## config.mk

```make
export PLATFORM = ihp-sg13g2
export DESIGN_NAME = data_ram_rd_ctrl
export DESIGN_NICKNAME = d
export VERILOG_FILES = /design/src/rtl/data_ram_rd_ctrl.sv
export SDC_FILE = /design/constraint.sdc
export NUM_CORES = 1
export LEC_CHECK = 0
export CAP_MARGIN = 10
export CELL_PAD_IN_SITES_DETAIL_PLACEMENT = 0
export CELL_PAD_IN_SITES_GLOBAL_PLACEMENT = 1
export CORE_MARGIN = 22
export CORE_UTILIZATION = 48
export DETAILED_ROUTE_END_ITERATION = 10
export DONT_BUFFER_PORTS = 1
export PLACE_DENSITY_LB_ADDON = 0.1
export SLEW_MARGIN = 20
export SYNTH_ARGS = -nofsm -noshare
export SYNTH_HDL_FRONTEND = slang
export SYNTH_SLANG_ARGS = --single-unit
```

## constraint.sdc

```tcl
create_clock -name clk -period 1.5 [get_ports clk]
set_clock_uncertainty 0.1 [all_clocks]
set_input_delay 0.3 -clock clk [delete_from_list [all_inputs] [get_ports clk]]
set_output_delay 0.3 -clock clk [all_outputs]
set_load 0.01 [all_outputs]
```

## src/rtl/data_ram_rd_ctrl.sv

```systemverilog
// ---------------------------------------------------------------------------
// data_ram_rd_ctrl
//   Per-bank read controller for one data RAM. Buffers incoming read
//   commands in a small FIFO, issues SRAM reads no closer together than
//   RD_GAP cycles, and returns the read data together with the command
//   payload that produced it. One credit is returned upstream for every
//   command issued to the SRAM.
//
//   Optional build macro:
//     DATA_RAM_RD_OUT_REG_EN  adds one output flop stage on rd_data_vld_o,
//                             rd_data_o and rd_data_pld_o (+1 cycle latency).
//
//   Ports:
//     clk                  clock
//     rst                  synchronous reset, active-high
//     rd_cmd_vld_i         read command valid (credit flow-controlled)
//     rd_cmd_pld_i         read command payload
//     rd_cmd_credit_rtn_o  one-cycle pulse per command issued
//     ram_cs_o             SRAM chip select (read)
//     ram_we_o             SRAM write enable, always 0
//     ram_addr_o           SRAM address, valid with ram_cs_o
//     ram_rdata_i          SRAM read data, valid RAM_LAT cycles after ram_cs_o
//     rd_data_vld_o        read data valid
//     rd_data_o            read data (0 when not valid)
//     rd_data_pld_o        payload of the originating command (0 when not valid)
//     ovf_err_o            sticky: a command arrived while the FIFO was full
// ---------------------------------------------------------------------------
package data_ram_rd_pkg;
    // Read command payload; only ram_addr[ADDR_W-1:0] reaches the SRAM,
    // the whole record travels with the read and comes back on rd_data_pld_o.
    typedef struct packed {
        logic [3:0]  src_id;
        logic [7:0]  tag;
        logic [15:0] ram_addr;
    } arb_out_req_t;
endpackage

module data_ram_rd_ctrl
    import data_ram_rd_pkg::*;
#(
    parameter int FIFO_DEPTH = 4,   // power of 2, >= 2
    parameter int RAM_LAT    = 2,   // >= 1
    parameter int RD_GAP     = 1,   // >= 1
    parameter int ADDR_W     = 10,  // <= 16
    parameter int DATA_W     = 256
) (
    input  logic              clk,
    input  logic              rst,
    input  logic              rd_cmd_vld_i,
    input  arb_out_req_t      rd_cmd_pld_i,
    output logic              rd_cmd_credit_rtn_o,
    output logic              ram_cs_o,
    output logic              ram_we_o,
    output logic [ADDR_W-1:0] ram_addr_o,
    input  logic [DATA_W-1:0] ram_rdata_i,
    output logic              rd_data_vld_o,
    output logic [DATA_W-1:0] rd_data_o,
    output arb_out_req_t      rd_data_pld_o,
    output logic              ovf_err_o
);

    localparam int PTR_W = $clog2(FIFO_DEPTH) + 1;
    localparam int IDX_W = PTR_W - 1;
    localparam int GAP_W = (RD_GAP > 2) ? $clog2(RD_GAP - 1) : 1;
    localparam logic [GAP_W-1:0] GAP_LOAD = GAP_W'((RD_GAP > 1) ? (RD_GAP - 2) : 0);

    typedef enum logic [1:0] {
        ST_IDLE,
        ST_ISSUE,
        ST_GAP
    } state_e;

    // ------------------------------------------------------------------
    // Command FIFO
    // ------------------------------------------------------------------
    arb_out_req_t     fifo_mem [FIFO_DEPTH];
    logic [PTR_W-1:0] wr_ptr_q, wr_ptr_d;
    logic [PTR_W-1:0] rd_ptr_q, rd_ptr_d;
    logic [PTR_W-1:0] occ_d;
    logic             full;
    logic             push;
    logic             pop;
    logic             nonempty_d;
    logic             ovf_err_q;
    arb_out_req_t     head;

    state_e           state_q;
    logic [GAP_W-1:0] gap_cnt_q;
    logic             ram_cs_q;

    // Extra pointer MSB distinguishes full from empty when the index bits match.
    assign full = (wr_ptr_q[IDX_W] != rd_ptr_q[IDX_W]) &&
                  (wr_ptr_q[IDX_W-1:0] == rd_ptr_q[IDX_W-1:0]);
    assign pop  = ram_cs_q;
    // A pop in the same cycle frees the slot, so push into a full FIFO is legal then.
    assign push = rd_cmd_vld_i && (!full || pop);

    assign wr_ptr_d   = wr_ptr_q + PTR_W'(push);
    assign rd_ptr_d   = rd_ptr_q + PTR_W'(pop);
    assign occ_d      = wr_ptr_d - rd_ptr_d;
    // Occupancy after this cycle: a command pushed now can issue next cycle, never now.
    assign nonempty_d = (occ_d != '0);
    assign head       = fifo_mem[rd_ptr_q[IDX_W-1:0]];

    // NOTE: sequential state uses non-blocking assignments so every flop samples
    // the pre-edge values of its neighbours regardless of statement order.
    always_ff @(posedge clk) begin
        if (rst) begin
            wr_ptr_q  <= '0;
            rd_ptr_q  <= '0;
            ovf_err_q <= 1'b0;
        end else begin
            wr_ptr_q <= wr_ptr_d;
            rd_ptr_q <= rd_ptr_d;
            if (rd_cmd_vld_i && full && !pop) begin
                ovf_err_q <= 1'b1;
            end
        end
    end

    // NOTE: the storage array is not reset; the pointers alone define which
    // entries are live, so clearing the data would only cost reset fan-out.
    always_ff @(posedge clk) begin
        if (push) begin
            fifo_mem[wr_ptr_q[IDX_W-1:0]] <= rd_cmd_pld_i;
        end
    end

    // ------------------------------------------------------------------
    // Issue FSM: ram_cs_q is registered and true exactly in ST_ISSUE.
    // ------------------------------------------------------------------
    always_ff @(posedge clk) begin
        if (rst) begin
            state_q   <= ST_IDLE;
            gap_cnt_q <= '0;
            ram_cs_q  <= 1'b0;
        end else begin
            ram_cs_q <= 1'b0;
            case (state_q)
                ST_IDLE: begin
                    if (nonempty_d) begin
                        state_q  <= ST_ISSUE;
                        ram_cs_q <= 1'b1;
                    end
                end
                ST_ISSUE: begin
                    if (RD_GAP > 1) begin
                        state_q   <= ST_GAP;
                        gap_cnt_q <= GAP_LOAD;
                    end else if (nonempty_d) begin
                        state_q  <= ST_ISSUE;
                        ram_cs_q <= 1'b1;
                    end else begin
                        state_q <= ST_IDLE;
                    end
                end
                ST_GAP: begin
                    if (gap_cnt_q == '0) begin
                        if (nonempty_d) begin
                            state_q  <= ST_ISSUE;
                            ram_cs_q <= 1'b1;
                        end else begin
                            state_q <= ST_IDLE;
                        end
                    end else begin
                        gap_cnt_q <= gap_cnt_q - 1'b1;
                    end
                end
                default: state_q <= ST_IDLE;
            endcase
        end
    end

    assign ram_cs_o            = ram_cs_q;
    assign ram_we_o            = 1'b0;
    assign ram_addr_o          = ram_cs_q ? head.ram_addr[ADDR_W-1:0] : '0;
    assign rd_cmd_credit_rtn_o = ram_cs_q;
    assign ovf_err_o           = ovf_err_q;

    // ------------------------------------------------------------------
    // Latency pipe: tracks each read so its payload meets ram_rdata_i.
    // Reset flushes it, so reads issued before reset never return.
    // ------------------------------------------------------------------
    logic [RAM_LAT-1:0] pipe_vld_q;
    arb_out_req_t       pipe_pld_q [RAM_LAT];
    logic               tail_vld;
    logic [DATA_W-1:0]  tail_data;
    arb_out_req_t       tail_pld;

    always_ff @(posedge clk) begin
        if (rst) begin
            pipe_vld_q <= '0;
            for (int i = 0; i < RAM_LAT; i++) begin
                pipe_pld_q[i] <= '0;
            end
        end else begin
            pipe_vld_q[0] <= ram_cs_q;
            pipe_pld_q[0] <= ram_cs_q ? head : '0;
            for (int i = 1; i < RAM_LAT; i++) begin
                pipe_vld_q[i] <= pipe_vld_q[i-1];
                pipe_pld_q[i] <= pipe_pld_q[i-1];
            end
        end
    end

    assign tail_vld  = pipe_vld_q[RAM_LAT-1];
    assign tail_data = tail_vld ? ram_rdata_i : '0;
    assign tail_pld  = tail_vld ? pipe_pld_q[RAM_LAT-1] : '0;

`ifdef DATA_RAM_RD_OUT_REG_EN
    logic              out_vld_q;
    logic [DATA_W-1:0] out_data_q;
    arb_out_req_t      out_pld_q;

    always_ff @(posedge clk) begin
        if (rst) begin
            out_vld_q  <= 1'b0;
            out_data_q <= '0;
            out_pld_q  <= '0;
        end else begin
            out_vld_q  <= tail_vld;
            out_data_q <= tail_data;
            out_pld_q  <= tail_pld;
        end
    end

    assign rd_data_vld_o = out_vld_q;
    assign rd_data_o     = out_data_q;
    assign rd_data_pld_o = out_pld_q;
`else
    assign rd_data_vld_o = tail_vld;
    assign rd_data_o     = tail_data;
    assign rd_data_pld_o = tail_pld;
`endif

endmodule

```

==> impl_metrics.py, run 1 <==
metrics = {
    "critical_path": {
        "cp_max_fo": 8,
        "critPathCaptureType": "primary output",
        "rrSetupSlack_ps": 100,
        "required_ps": 1100,
        "cp.arrival_ps": 1220,
        "r2r_cells": 6,
        "path_class": "reg -> out",
        "timing.rr.start": "wr_ptr_q[0]",
        "crit_end": "rd_data_o[56]",
        "worstReg2RegEnd": "fifo_mem[1][23]",
        "critPathLaunchType": "flop",
        "startpoint": "pipe_vld_q[1]",
    },
    "synth": {
        "yosys_warnings": 1,
        "synth_xor_area_share_pct": 0.981,
        "ys_types": 30,
        "syn_avg_cell_area_um2": 20.5,
        "synth_compound_area_share_pct": 0.646,
        "synthCells": 795,
        "synthTopCellsByArea": "dfrbpq_1 (54%), and2_1 (17%), mux2_1 (12%)",
        "synth_top_area_share_pct": 53.5,
        "synth_area_leader_cell": "dfrbpq_1",
        "yosysSeqAreaShare_pct": 53.5,
        "synth_comb_area_leader": "simple AND/OR/NAND/NOR gates",
        "yosys.area_share.simple_pct": 21.3,
        "syn_area_um2": 16300,
        "ys_ff_latch": 178,
        "synth_mux_area_share_pct": 19.0,
    },
    "placed_design": {
        "place.gp.congestion": 0.860,
        "pre_cts_ws_ps": -292,
        "port-buffer-count": 0,
        "dp.final_hpwl_um": 52700,
        "place_area_um2": 17700,
    },
    "global_route": {
        "grt-ovfl-total": 0,
        "antenna_found_initial": 0,
        "grt_pass1_wl_um": 79200,
        "grt_max_degree": 48,
        "track_usage_pct": 15.0,
        "first_global_vias": 7206,
    },
    "timing": {
        "setup_viol": 124,
        "min_period_over_period_pct": 108,
        "hold_viol_final": 0,
        "worst_pin_slew_ps": 273,
        "rsz0062_at_grt": "yes",
        "fin_setup_tns_ps": -9270,
        "final_max_slew_viol_count": 0,
        "fin_crit_ps": 1620,
        "setup_ws_ps": -115,
        "fanout_violations": 1,
        "max_freq_mhz": 619,
        "maxSlewHeadroom_pct": 89.1,
    },
    "routing": {
        "vias": 7095,
        "via_per_inst": 6.27,
        "drtIter0Drc": 566,
        "wire_per_inst_um": 55.5,
        "routed_wl_um": 62800,
        "drc_errors": 0,
        "drt.antenna.violating_nets": 0,
        "drt_first_pass_iters": 4,
    },
    "finish": {
        "antennaDiodeCount": 0,
        "syn_to_final_growth_pct": 38.5,
        "final_common_cell": "and2_2",
        "fin_area_um2": 22500,
        "final_cell_mix": "and2_2 (230), tiehi (178), dfrbpq_1 (174), mux2_1 (112), and2_1 (82)",
        "num-nets-final": 1406,
        "drive_gt1_share_pct": 34.2,
    },
    "clock_tree": {
        "htree_levels": 5,
        "clock_latency_ps": 380,
        "cts_root_buf": "buf_8",
        "cts_tree": "built",
        "cts.sinks": 178,
        "clk_path_buf_depth": 3,
        "path_clk_slew_ps": 30,
        "cts_buffers": 49,
    },
    "floorplan": {
        "core_area_um2": 33400,
        "initial_utilization_pct": 48.8,
        "nWellTaps": 0,
        "fp.dieW_um": 228,
        "rows": 48,
        "ioPinCount": 586,
        "die_h_um": 228,
        "dieArea_um2": 52100,
    },
    "run_status": {
        "status": "finished, violations left",
        "violations": "fanout limit, setup timing",
    },
    "power_and_ir_drop": {
        "p_leak_nw": 920,
        "powerDensity_nw_per_um2": 774,
        "ir_worst_vdd_v": 0.00973,
        "fin_total_pwr_mw": 17.4,
    },
    "min_path": {
        "worstHoldPathType": "in -> reg",
    },
    "run": {
        "maxCapViolCount": 0,
    },
}
where the power goes:
part	internal [mW]	switching (mW)	total, mW
registers	8.17	0.438	8.60
logic	2.56	1.55	4.11
clock network	3.19	1.53	4.73
total	13.9	3.53	17.4
registers in the layout, summed over array words and instances, names as in the netlist:
signal	cells
wr_ptr_q	3
pipe_pld_q	56
fifo_mem	112
ovf_err_o	1
ram_cs_o	1
rd_ptr_q	3
pipe_vld_q	2
final cells by class:
class	count	area (um2)
clock inverter	14	76.2
timing repair buffer	164	3670
clock buffer	49	1500
sequential	178	8730
fill	1443	10800
multi-input combinational	543	7250
tie	179	1300
inverter	4	21.8
cells in the mapped netlist, drive strengths merged:
cell,count
a21oi,9
inv,4
and3,1
nand2,4
or3,2
xnor2,8
o21ai,2
xor2,3
dfrbpq,178
buf,68
nand3b,1
mux4,28
mux2,112
nand2b,2
or2,1
nand3,3
tielo,1
nor2,6
nor2b,43
nor3,4
nor4,1
tiehi,1
and2,312
nand4,1
logic make-up (layout without fill, tap and decap cells):
kind of cell,count (synthesis),count (layout)
xor gates and xnor gates,11,11
and+or+nand+nor,381,381
muxes,140,140
DFF,178,178
buffers and inverters,72,231
AOI/OAI and AO/OA,11,11
other,2,179
metrics by stage:
stage,cells,utilization (%),hold slack (ps)
final,1131,67.6,5.75
after global routing,1131,67.6,13.8
after floorplan,972,-,146
after global placement,999,53.0,147
after CTS,1115,65.5,4.35
after detailed placement,999,53.0,149
how the worst min path moves through the flow:
| stage | start | end | slack [ps] | cells after the start |
|---|---|---|---|---|
| after CTS | rd_cmd_vld_i | ovf_err_o | 4 | 2 |
| after detailed placement | pipe_vld_q[0] | pipe_vld_q[1] | 150 | 1 |
| after floorplan | pipe_pld_q[0][0] | pipe_pld_q[0][28] | 150 | 1 |
| final | rd_cmd_vld_i | ovf_err_o | 6 | 2 |
| after global placement | pipe_pld_q[0][8] | pipe_pld_q[0][36] | 150 | 1 |
| after global routing | rd_cmd_vld_i | ovf_err_o | 10 | 2 |
what timing repair did:
item	CTS	global route
gates resized for setup	334	99
setup buffers	26	9
hold buffers	31	0
endpoints found under the hold margin	159	0
endpoints found under the setup margin	278	270
pin swaps	30	45
metal layers:
metal / up-vias / routed length (um) / global-route usage (%)
Metal5: - / 321 / 0.295
Metal4: 20 / 4090 / 2.95
Metal3: 299 / 27800 / 23.3
Metal2: 3526 / 30500 / 35.2
Metal1: 3250 / - / -
worst max-delay path, stage by stage, from the launching register on:
cell and delay, ps:
dfrbpq_2 200, buf_8 90, buf_16 70, buf_16 70, buf_16 70, buf_16 70
buf_16 80, buf_16 70, and2_2 110
No activity file was read; power rests on OpenSTA's default activity.
==> run 2: changes to the inputs <==
--- a/config.mk
+++ b/config.mk
@@ -12,6 +12,7 @@
 export CORE_UTILIZATION = 48
 export DETAILED_ROUTE_END_ITERATION = 10
 export DONT_BUFFER_PORTS = 1
+export HOLD_SLACK_MARGIN = 0.1
 export PLACE_DENSITY_LB_ADDON = 0.1
 export SLEW_MARGIN = 20
 export SYNTH_ARGS = -nofsm -noshare
==> run 2 against run 1 <==
The flow still finishes with violations (fanout limit, setup timing). Sequential power about the same. Maximum frequency down 0.13%. Combinational power up 2%. Highest routed layer unchanged. Sequential cell count unchanged. First-iteration DRC count down 5.7%. Largest cell class unchanged. Critical path depth unchanged.
==> impl_metrics.py, run 2 (synthesized netlist as in run 1, its figures left out) <==
metrics = {
    "run_status": {
        "status": "finished, violations left",
        "violations": "fanout limit, setup timing",
    },
    "routing": {
        "wire_per_inst_um": 55.1,
        "vias": 7171,
        "drc_errors": 0,
        "dr_wl_metal4_um": 4130,
        "drtIter0Drc": 534,
        "routed_wl_um": 63000,
        "wl_metal3_um": 27900,
        "via_per_inst": 6.27,
        "metal2_length_um": 30700,
        "drt.antenna.violating_nets": 0,
        "drt_first_pass_iters": 5,
    },
    "clock_tree": {
        "clock_latency_ps": 380,
        "cts_root_buf": "buf_8",
        "htree_levels": 5,
        "path_clk_slew_ps": 30,
        "cts_buffers": 49,
        "clk_path_buf_depth": 3,
        "cts_tree": "built",
        "cts.sinks": 178,
    },
    "power_and_ir_drop": {
        "p_clk_share_pct": 27.0,
        "powerDensity_nw_per_um2": 769,
        "internal_power_mw": 14.0,
        "p_leak_nw": 909,
        "pwr-share-comb_pct": 23.9,
        "ir_worst_vdd_v": 0.00974,
        "p_seq_share_pct": 49.1,
        "switching_power_mw": 3.54,
        "switching_share_pct": 20.2,
    },
    "global_route": {
        "track_usage_pct": 15.1,
        "antenna_found_initial": 0,
        "first_global_vias": 7290,
        "grt-ovfl-total": 0,
        "grt_pass1_wl_um": 79900,
        "grt_max_degree": 32,
    },
    "timing": {
        "max_freq_mhz": 618,
        "fanout_violations": 1,
        "final_max_slew_viol_count": 0,
        "rsz0062_at_grt": "yes",
        "hold_ws_ps": 141,
        "fin_crit_ps": 1620,
        "min_period_over_period_pct": 108,
        "worst_pin_slew_ps": 280,
        "setup_viol": 124,
        "maxSlewHeadroom_pct": 88.9,
        "setup_ws_ps": -117,
        "hold_viol_final": 0,
    },
    "finish": {
        "antennaDiodeCount": 0,
        "layout.area.seq_um2": 8730,
        "syn_to_final_growth_pct": 40.0,
        "final_cell_mix": "and2_2 (231), tiehi (178), dfrbpq_1 (173), mux2_1 (112), and2_1 (81)",
        "drive_gt1_share_pct": 34.0,
        "num-nets-final": 1419,
        "final_common_cell": "and2_2",
        "nFillCells": 1435,
        "multi_input_area_um2": 7260,
        "largest_reg_flops": 112,
    },
    "critical_path": {
        "path_class": "reg -> out",
        "cpMostUsedCell": "buf_16",
        "critPathTopFamily": "buffers and inverters",
        "critPathCaptureType": "primary output",
        "crit_buf_inv": 7,
        "path_cells": "buf_8 > buf_16 > buf_16 > buf_16 > buf_16 > buf_16 > buf_16 > and2_2",
        "required_ps": 1100,
        "cp_max_fo": 8,
        "cp_slowest_cell": "dfrbpq_2",
        "critPathLaunchType": "flop",
        "cp.arrival_ps": 1220,
        "cp_slowest_stage_delay_ps": 200,
    },
    "floorplan": {
        "rows": 48,
        "fp.dieW_um": 228,
        "dieArea_um2": 52100,
        "ioPinCount": 586,
        "initial_utilization_pct": 48.8,
        "nWellTaps": 0,
        "core_area_um2": 33400,
        "die_h_um": 228,
    },
    "min_path": {
        "worstHoldPathType": "in -> reg",
    },
    "placed_design": {
        "pre_cts_ws_ps": -292,
        "port-buffer-count": 0,
        "dp.final_hpwl_um": 52700,
        "place.gp.congestion": 0.860,
    },
    "run": {
        "maxCapViolCount": 0,
    },
}
## run 2: cell count changes in the layout (fill, tap and decap cells not counted), sizes merged
cell         before  now
buf             182  177
dlygate4sd3      31   49
## run 2: cell type report
class,count,share of cell area (%)
tie,179,5.70
multi-input combinational,543,31.8
inverter,4,0.0955
clock buffer,49,6.60
clock inverter,14,0.334
sequential,178,38.3
timing repair buffer,177,17.1
## run 2: metal layers
| metal | up-vias | track usage (%) | share of wire (%) |
|---|---|---|---|
| Metal5 | - | 0.295 | 0.59 |
| Metal4 | 18 | 2.96 | 6.6 |
| Metal3 | 332 | 23.3 | 44 |
| Metal2 | 3545 | 35.6 | 49 |
| Metal1 | 3276 | - | - |
## run 2: worst register-to-register path, delay by kind of cell (launching register included)
| family | cells | stage delay [ps] |
|---|---|---|
| buffers and inverters | 3 | 550 |
| AND/OR/NAND/NOR | 2 | 260 |
| multiplexers | 1 | 210 |
| flip-flops | 1 | 190 |
## run 2: metrics by stage
stage / total power [mW] / cell area (um2) / utilization, % / instances / setup TNS, ps
after global routing: 18.1 / 22800 / 68.3 / 1144 / -18880
after CTS: 17.3 / 22100 / 66.3 / 1133 / -11190
after floorplan: 10.9 / 17600 / - / 972 / 0
final: 17.5 / 22800 / 68.3 / 1144 / -9200
after global placement: 11.6 / 17700 / 53.0 / 999 / -11870
after detailed placement: 11.7 / 17700 / 53.0 / 999 / -17890
## run 2: final timing paths
path	start	endpoint	slack [ps]	cells after the start
setup / recovery	pipe_vld_q[1]	rd_data_o[56]	-120	8
hold / removal	rd_cmd_vld_i	wr_ptr_q[2]	140	4
setup reg to reg	rd_ptr_q[0]	pipe_pld_q[0][8]	70	6
hold reg to reg	pipe_pld_q[0][2]	pipe_pld_q[0][30]	160	1
## run 2: what timing repair did
item,CTS,global route
hold buffers,49,0
cloned,0,0
pin swaps,30,45
endpoints found under the hold margin,161,0
setup buffers,26,7
endpoints found under the setup margin,278,278
resized for setup,334,102
## run 2: power by group through the flow
stage | Sequential, mW | Clock, mW | Combinational [mW]
after CTS | 8.61 | 4.75 | 3.93
final | 8.61 | 4.73 | 4.18
after detailed placement | 8.66 | 0 | 3.05
after floorplan | 8.45 | 0 | 2.42
after global routing | 8.71 | 4.97 | 4.40
after global placement | 8.59 | 0 | 3.01
==> run 3: changes to the inputs <==
--- a/config.mk
+++ b/config.mk
@@ -14,6 +14,7 @@
 export DONT_BUFFER_PORTS = 1
 export HOLD_SLACK_MARGIN = 0.1
 export PLACE_DENSITY_LB_ADDON = 0.1
+export RECOVER_POWER = 50
 export SLEW_MARGIN = 20
 export SYNTH_ARGS = -nofsm -noshare
 export SYNTH_HDL_FRONTEND = slang
==> constraint.sdc (replaced) <==
create_clock -name clk -period 1.8 [get_ports clk]
set_clock_uncertainty 0.1 [all_clocks]
set_input_delay 0.36 -clock clk [delete_from_list [all_inputs] [get_ports clk]]
set_output_delay 0.36 -clock clk [all_outputs]
set_load 0.01 [all_outputs]
==> run 3 against run 2 <==
The run ends with fanout limit unresolved. Global-route usage shrank 0.45 points. Total power down 21%. First-iteration DRC count is 22% higher. Sequential share of layout area grew 4.5 points. Die area stayed put. Worst setup slack better by 180 ps. Clock power is 16% lower. Combinational power shrank 34%. Critical endpoint is now rd_data_o[171]. Highest routed layer unchanged.
==> impl_metrics.py, run 3 (synthesized netlist as in run 1, its figures left out) <==
metrics = {
    "run_status": {
        "status": "finished, violations left",
        "violations": "fanout limit",
    },
    "global_route": {
        "track_usage_pct": 14.7,
        "grt_pass1_wl_um": 77100,
        "top_usage_layer": "Metal2",
        "first_global_vias": 6982,
        "grt-ovfl-total": 0,
        "grtUsagemetal2_pct": 34.2,
        "antenna_found_initial": 0,
        "gr-usage-metal3_pct": 23.0,
        "grt_max_degree": 35,
        "grtUsagemetal4_pct": 2.61,
    },
    "placed_design": {
        "dp.final_hpwl_um": 52500,
        "place.gp.congestion": 0.867,
        "pre_cts_ws_ps": -65.5,
        "port-buffer-count": 0,
    },
    "critical_path": {
        "crit_buf_inv": 6,
        "critPathLaunchType": "flop",
        "path_class": "reg -> out",
        "path_depth": 7,
        "path_cells": "buf_8 > buf_2 > buf_8 > buf_4 > buf_8 > buf_4 > and2_1",
        "cp_max_fo": 8,
        "cp.arrival_ps": 1280,
        "rrSetupSlack_ps": 190,
        "timing.rr.start": "rd_ptr_q[1]",
        "r2r_cells": 5,
        "worstReg2RegEnd": "ovf_err_o",
        "cpMostUsedCell": "buf_8",
        "cp_slowest_stage_delay_ps": 230,
        "cp_slowest_cell": "dfrbpq_2",
        "critPathTopFamily": "buffers and inverters",
        "critPathCaptureType": "primary output",
        "required_ps": 1340,
    },
    "run": {
        "maxCapViolCount": 0,
    },
    "finish": {
        "final_common_cell": "and2_1",
        "final_util_pct": 61.1,
        "syn_to_final_growth_pct": 25.1,
        "nFillCells": 1615,
        "largest_reg_flops": 112,
        "num-nets-final": 1384,
        "multi_input_area_um2": 6900,
        "drive_gt1_share_pct": 12.7,
        "final_cell_mix": "and2_1 (273), tiehi (178), dfrbpq_1 (176), mux2_1 (112), buf_8 (48)",
        "layout.area.seq_um2": 8720,
        "antennaDiodeCount": 0,
    },
    "clock_tree": {
        "cts_buffers": 49,
        "path_clk_slew_ps": 30,
        "clock_latency_ps": 400,
        "cts.sinks": 178,
        "cts_root_buf": "buf_8",
        "cts_tree": "built",
        "htree_levels": 5,
        "clk_path_buf_depth": 3,
    },
    "power_and_ir_drop": {
        "switching_power_mw": 2.82,
        "switching_share_pct": 20.3,
        "internal_power_mw": 11.1,
        "fin_total_pwr_mw": 13.9,
        "p_leak_nw": 974,
        "p_seq_share_pct": 51.7,
        "pwr-share-comb_pct": 19.9,
        "ir_worst_vdd_v": 0.00940,
        "p_clk_share_pct": 28.5,
        "powerDensity_nw_per_um2": 681,
    },
    "floorplan": {
        "dieArea_um2": 52100,
        "rows": 48,
        "ioPinCount": 586,
        "initial_utilization_pct": 48.8,
        "die_h_um": 228,
        "core_area_um2": 33400,
        "nWellTaps": 0,
        "fp.dieW_um": 228,
    },
    "routing": {
        "wire_per_inst_um": 54.4,
        "drtIter0Drc": 651,
        "drt_first_pass_iters": 4,
        "vias": 6887,
        "metal2_length_um": 29300,
        "via_per_inst": 6.21,
        "drc_errors": 0,
        "wl_metal3_um": 26900,
        "dr_wl_metal4_um": 3730,
        "routed_wl_um": 60300,
        "drt.antenna.violating_nets": 0,
    },
    "timing": {
        "min_period_over_period_pct": 96.5,
        "setup_viol": 0,
        "hold_viol_final": 0,
        "fanout_violations": 1,
        "setup_ws_ps": 63.5,
        "rsz0062_at_grt": "yes",
        "worst_pin_slew_ps": 439,
        "max_freq_mhz": 576,
        "fin_crit_ps": 1740,
        "maxSlewHeadroom_pct": 82.5,
        "hold_ws_ps": 147,
        "final_max_slew_viol_count": 0,
    },
    "min_path": {
        "hold_depth": 4,
        "hold_path_end": "ram_cs_o",
        "min_from": "rst",
        "worstHoldPathType": "in -> reg",
    },
}
## run 3: metrics by stage
stage / setup TNS (ps) / cells / cell area (um2)
after floorplan: 0 / 972 / 17600
after detailed placement: -1040 / 993 / 17600
after CTS: 0 / 1098 / 20200
after global routing: -0.605 / 1109 / 20400
after global placement: 0 / 993 / 17600
final: 0 / 1109 / 20400
## run 3: layout make-up
type                    count  area share (%)
repair buffers            142            9.10
clock buffers              49            7.38
flip-flops and latches    178            42.8
clock inverters            14           0.374
multi-input cells         543            33.8
inverters                   4           0.107
tie cells                 179            6.38
## run 3: routing by layer
layer	vias up	share of wire [%]
Metal1	3208	-
Metal2	3391	48
Metal3	256	45
Metal4	32	6.2
Metal5	-	0.69
## run 3: tightest hold or removal path, stage by stage
cell and delay [ps]:
a21oi_1 20, and3_1 70, a21oi_1 70, o21ai_1 40
## run 3: power groups by stage
stage               Sequential [mW]  Clock [mW]  Combinational [mW]
floorplan                      7.04           0                2.02
global placement               7.16           0                2.45
detailed placement             7.21           0                2.48
CTS                            7.18        3.96                2.70
global route                   7.25        4.19                2.96
finish                         7.17        3.96                2.76
## run 3: worst max-delay path by stage
| stage | start | end | slack [ps] |
|---|---|---|---|
| after global routing | pipe_vld_q[1] | rd_data_o[218] | -0.6 |
| after CTS | pipe_vld_q[1] | rd_data_o[218] | 5 |
| after floorplan | rd_cmd_vld_i | fifo_mem[2][10] | 470 |
| final | pipe_vld_q[1] | rd_data_o[171] | 60 |
| after detailed placement | pipe_vld_q[1] | rd_data_o[51] | -70 |
| after global placement | pipe_vld_q[1] | rd_data_o[51] | 20 |
## run 3: timing repair
| action | in CTS | in global routing |
|---|---|---|
| setup buffers | 0 | 4 |
| resized for setup | 71 | 35 |
| endpoints found under the setup margin | 168 | 69 |
| hold endpoints to repair | 160 | 2 |
| hold buffers | 45 | 2 |
| pin swaps | 0 | 1 |
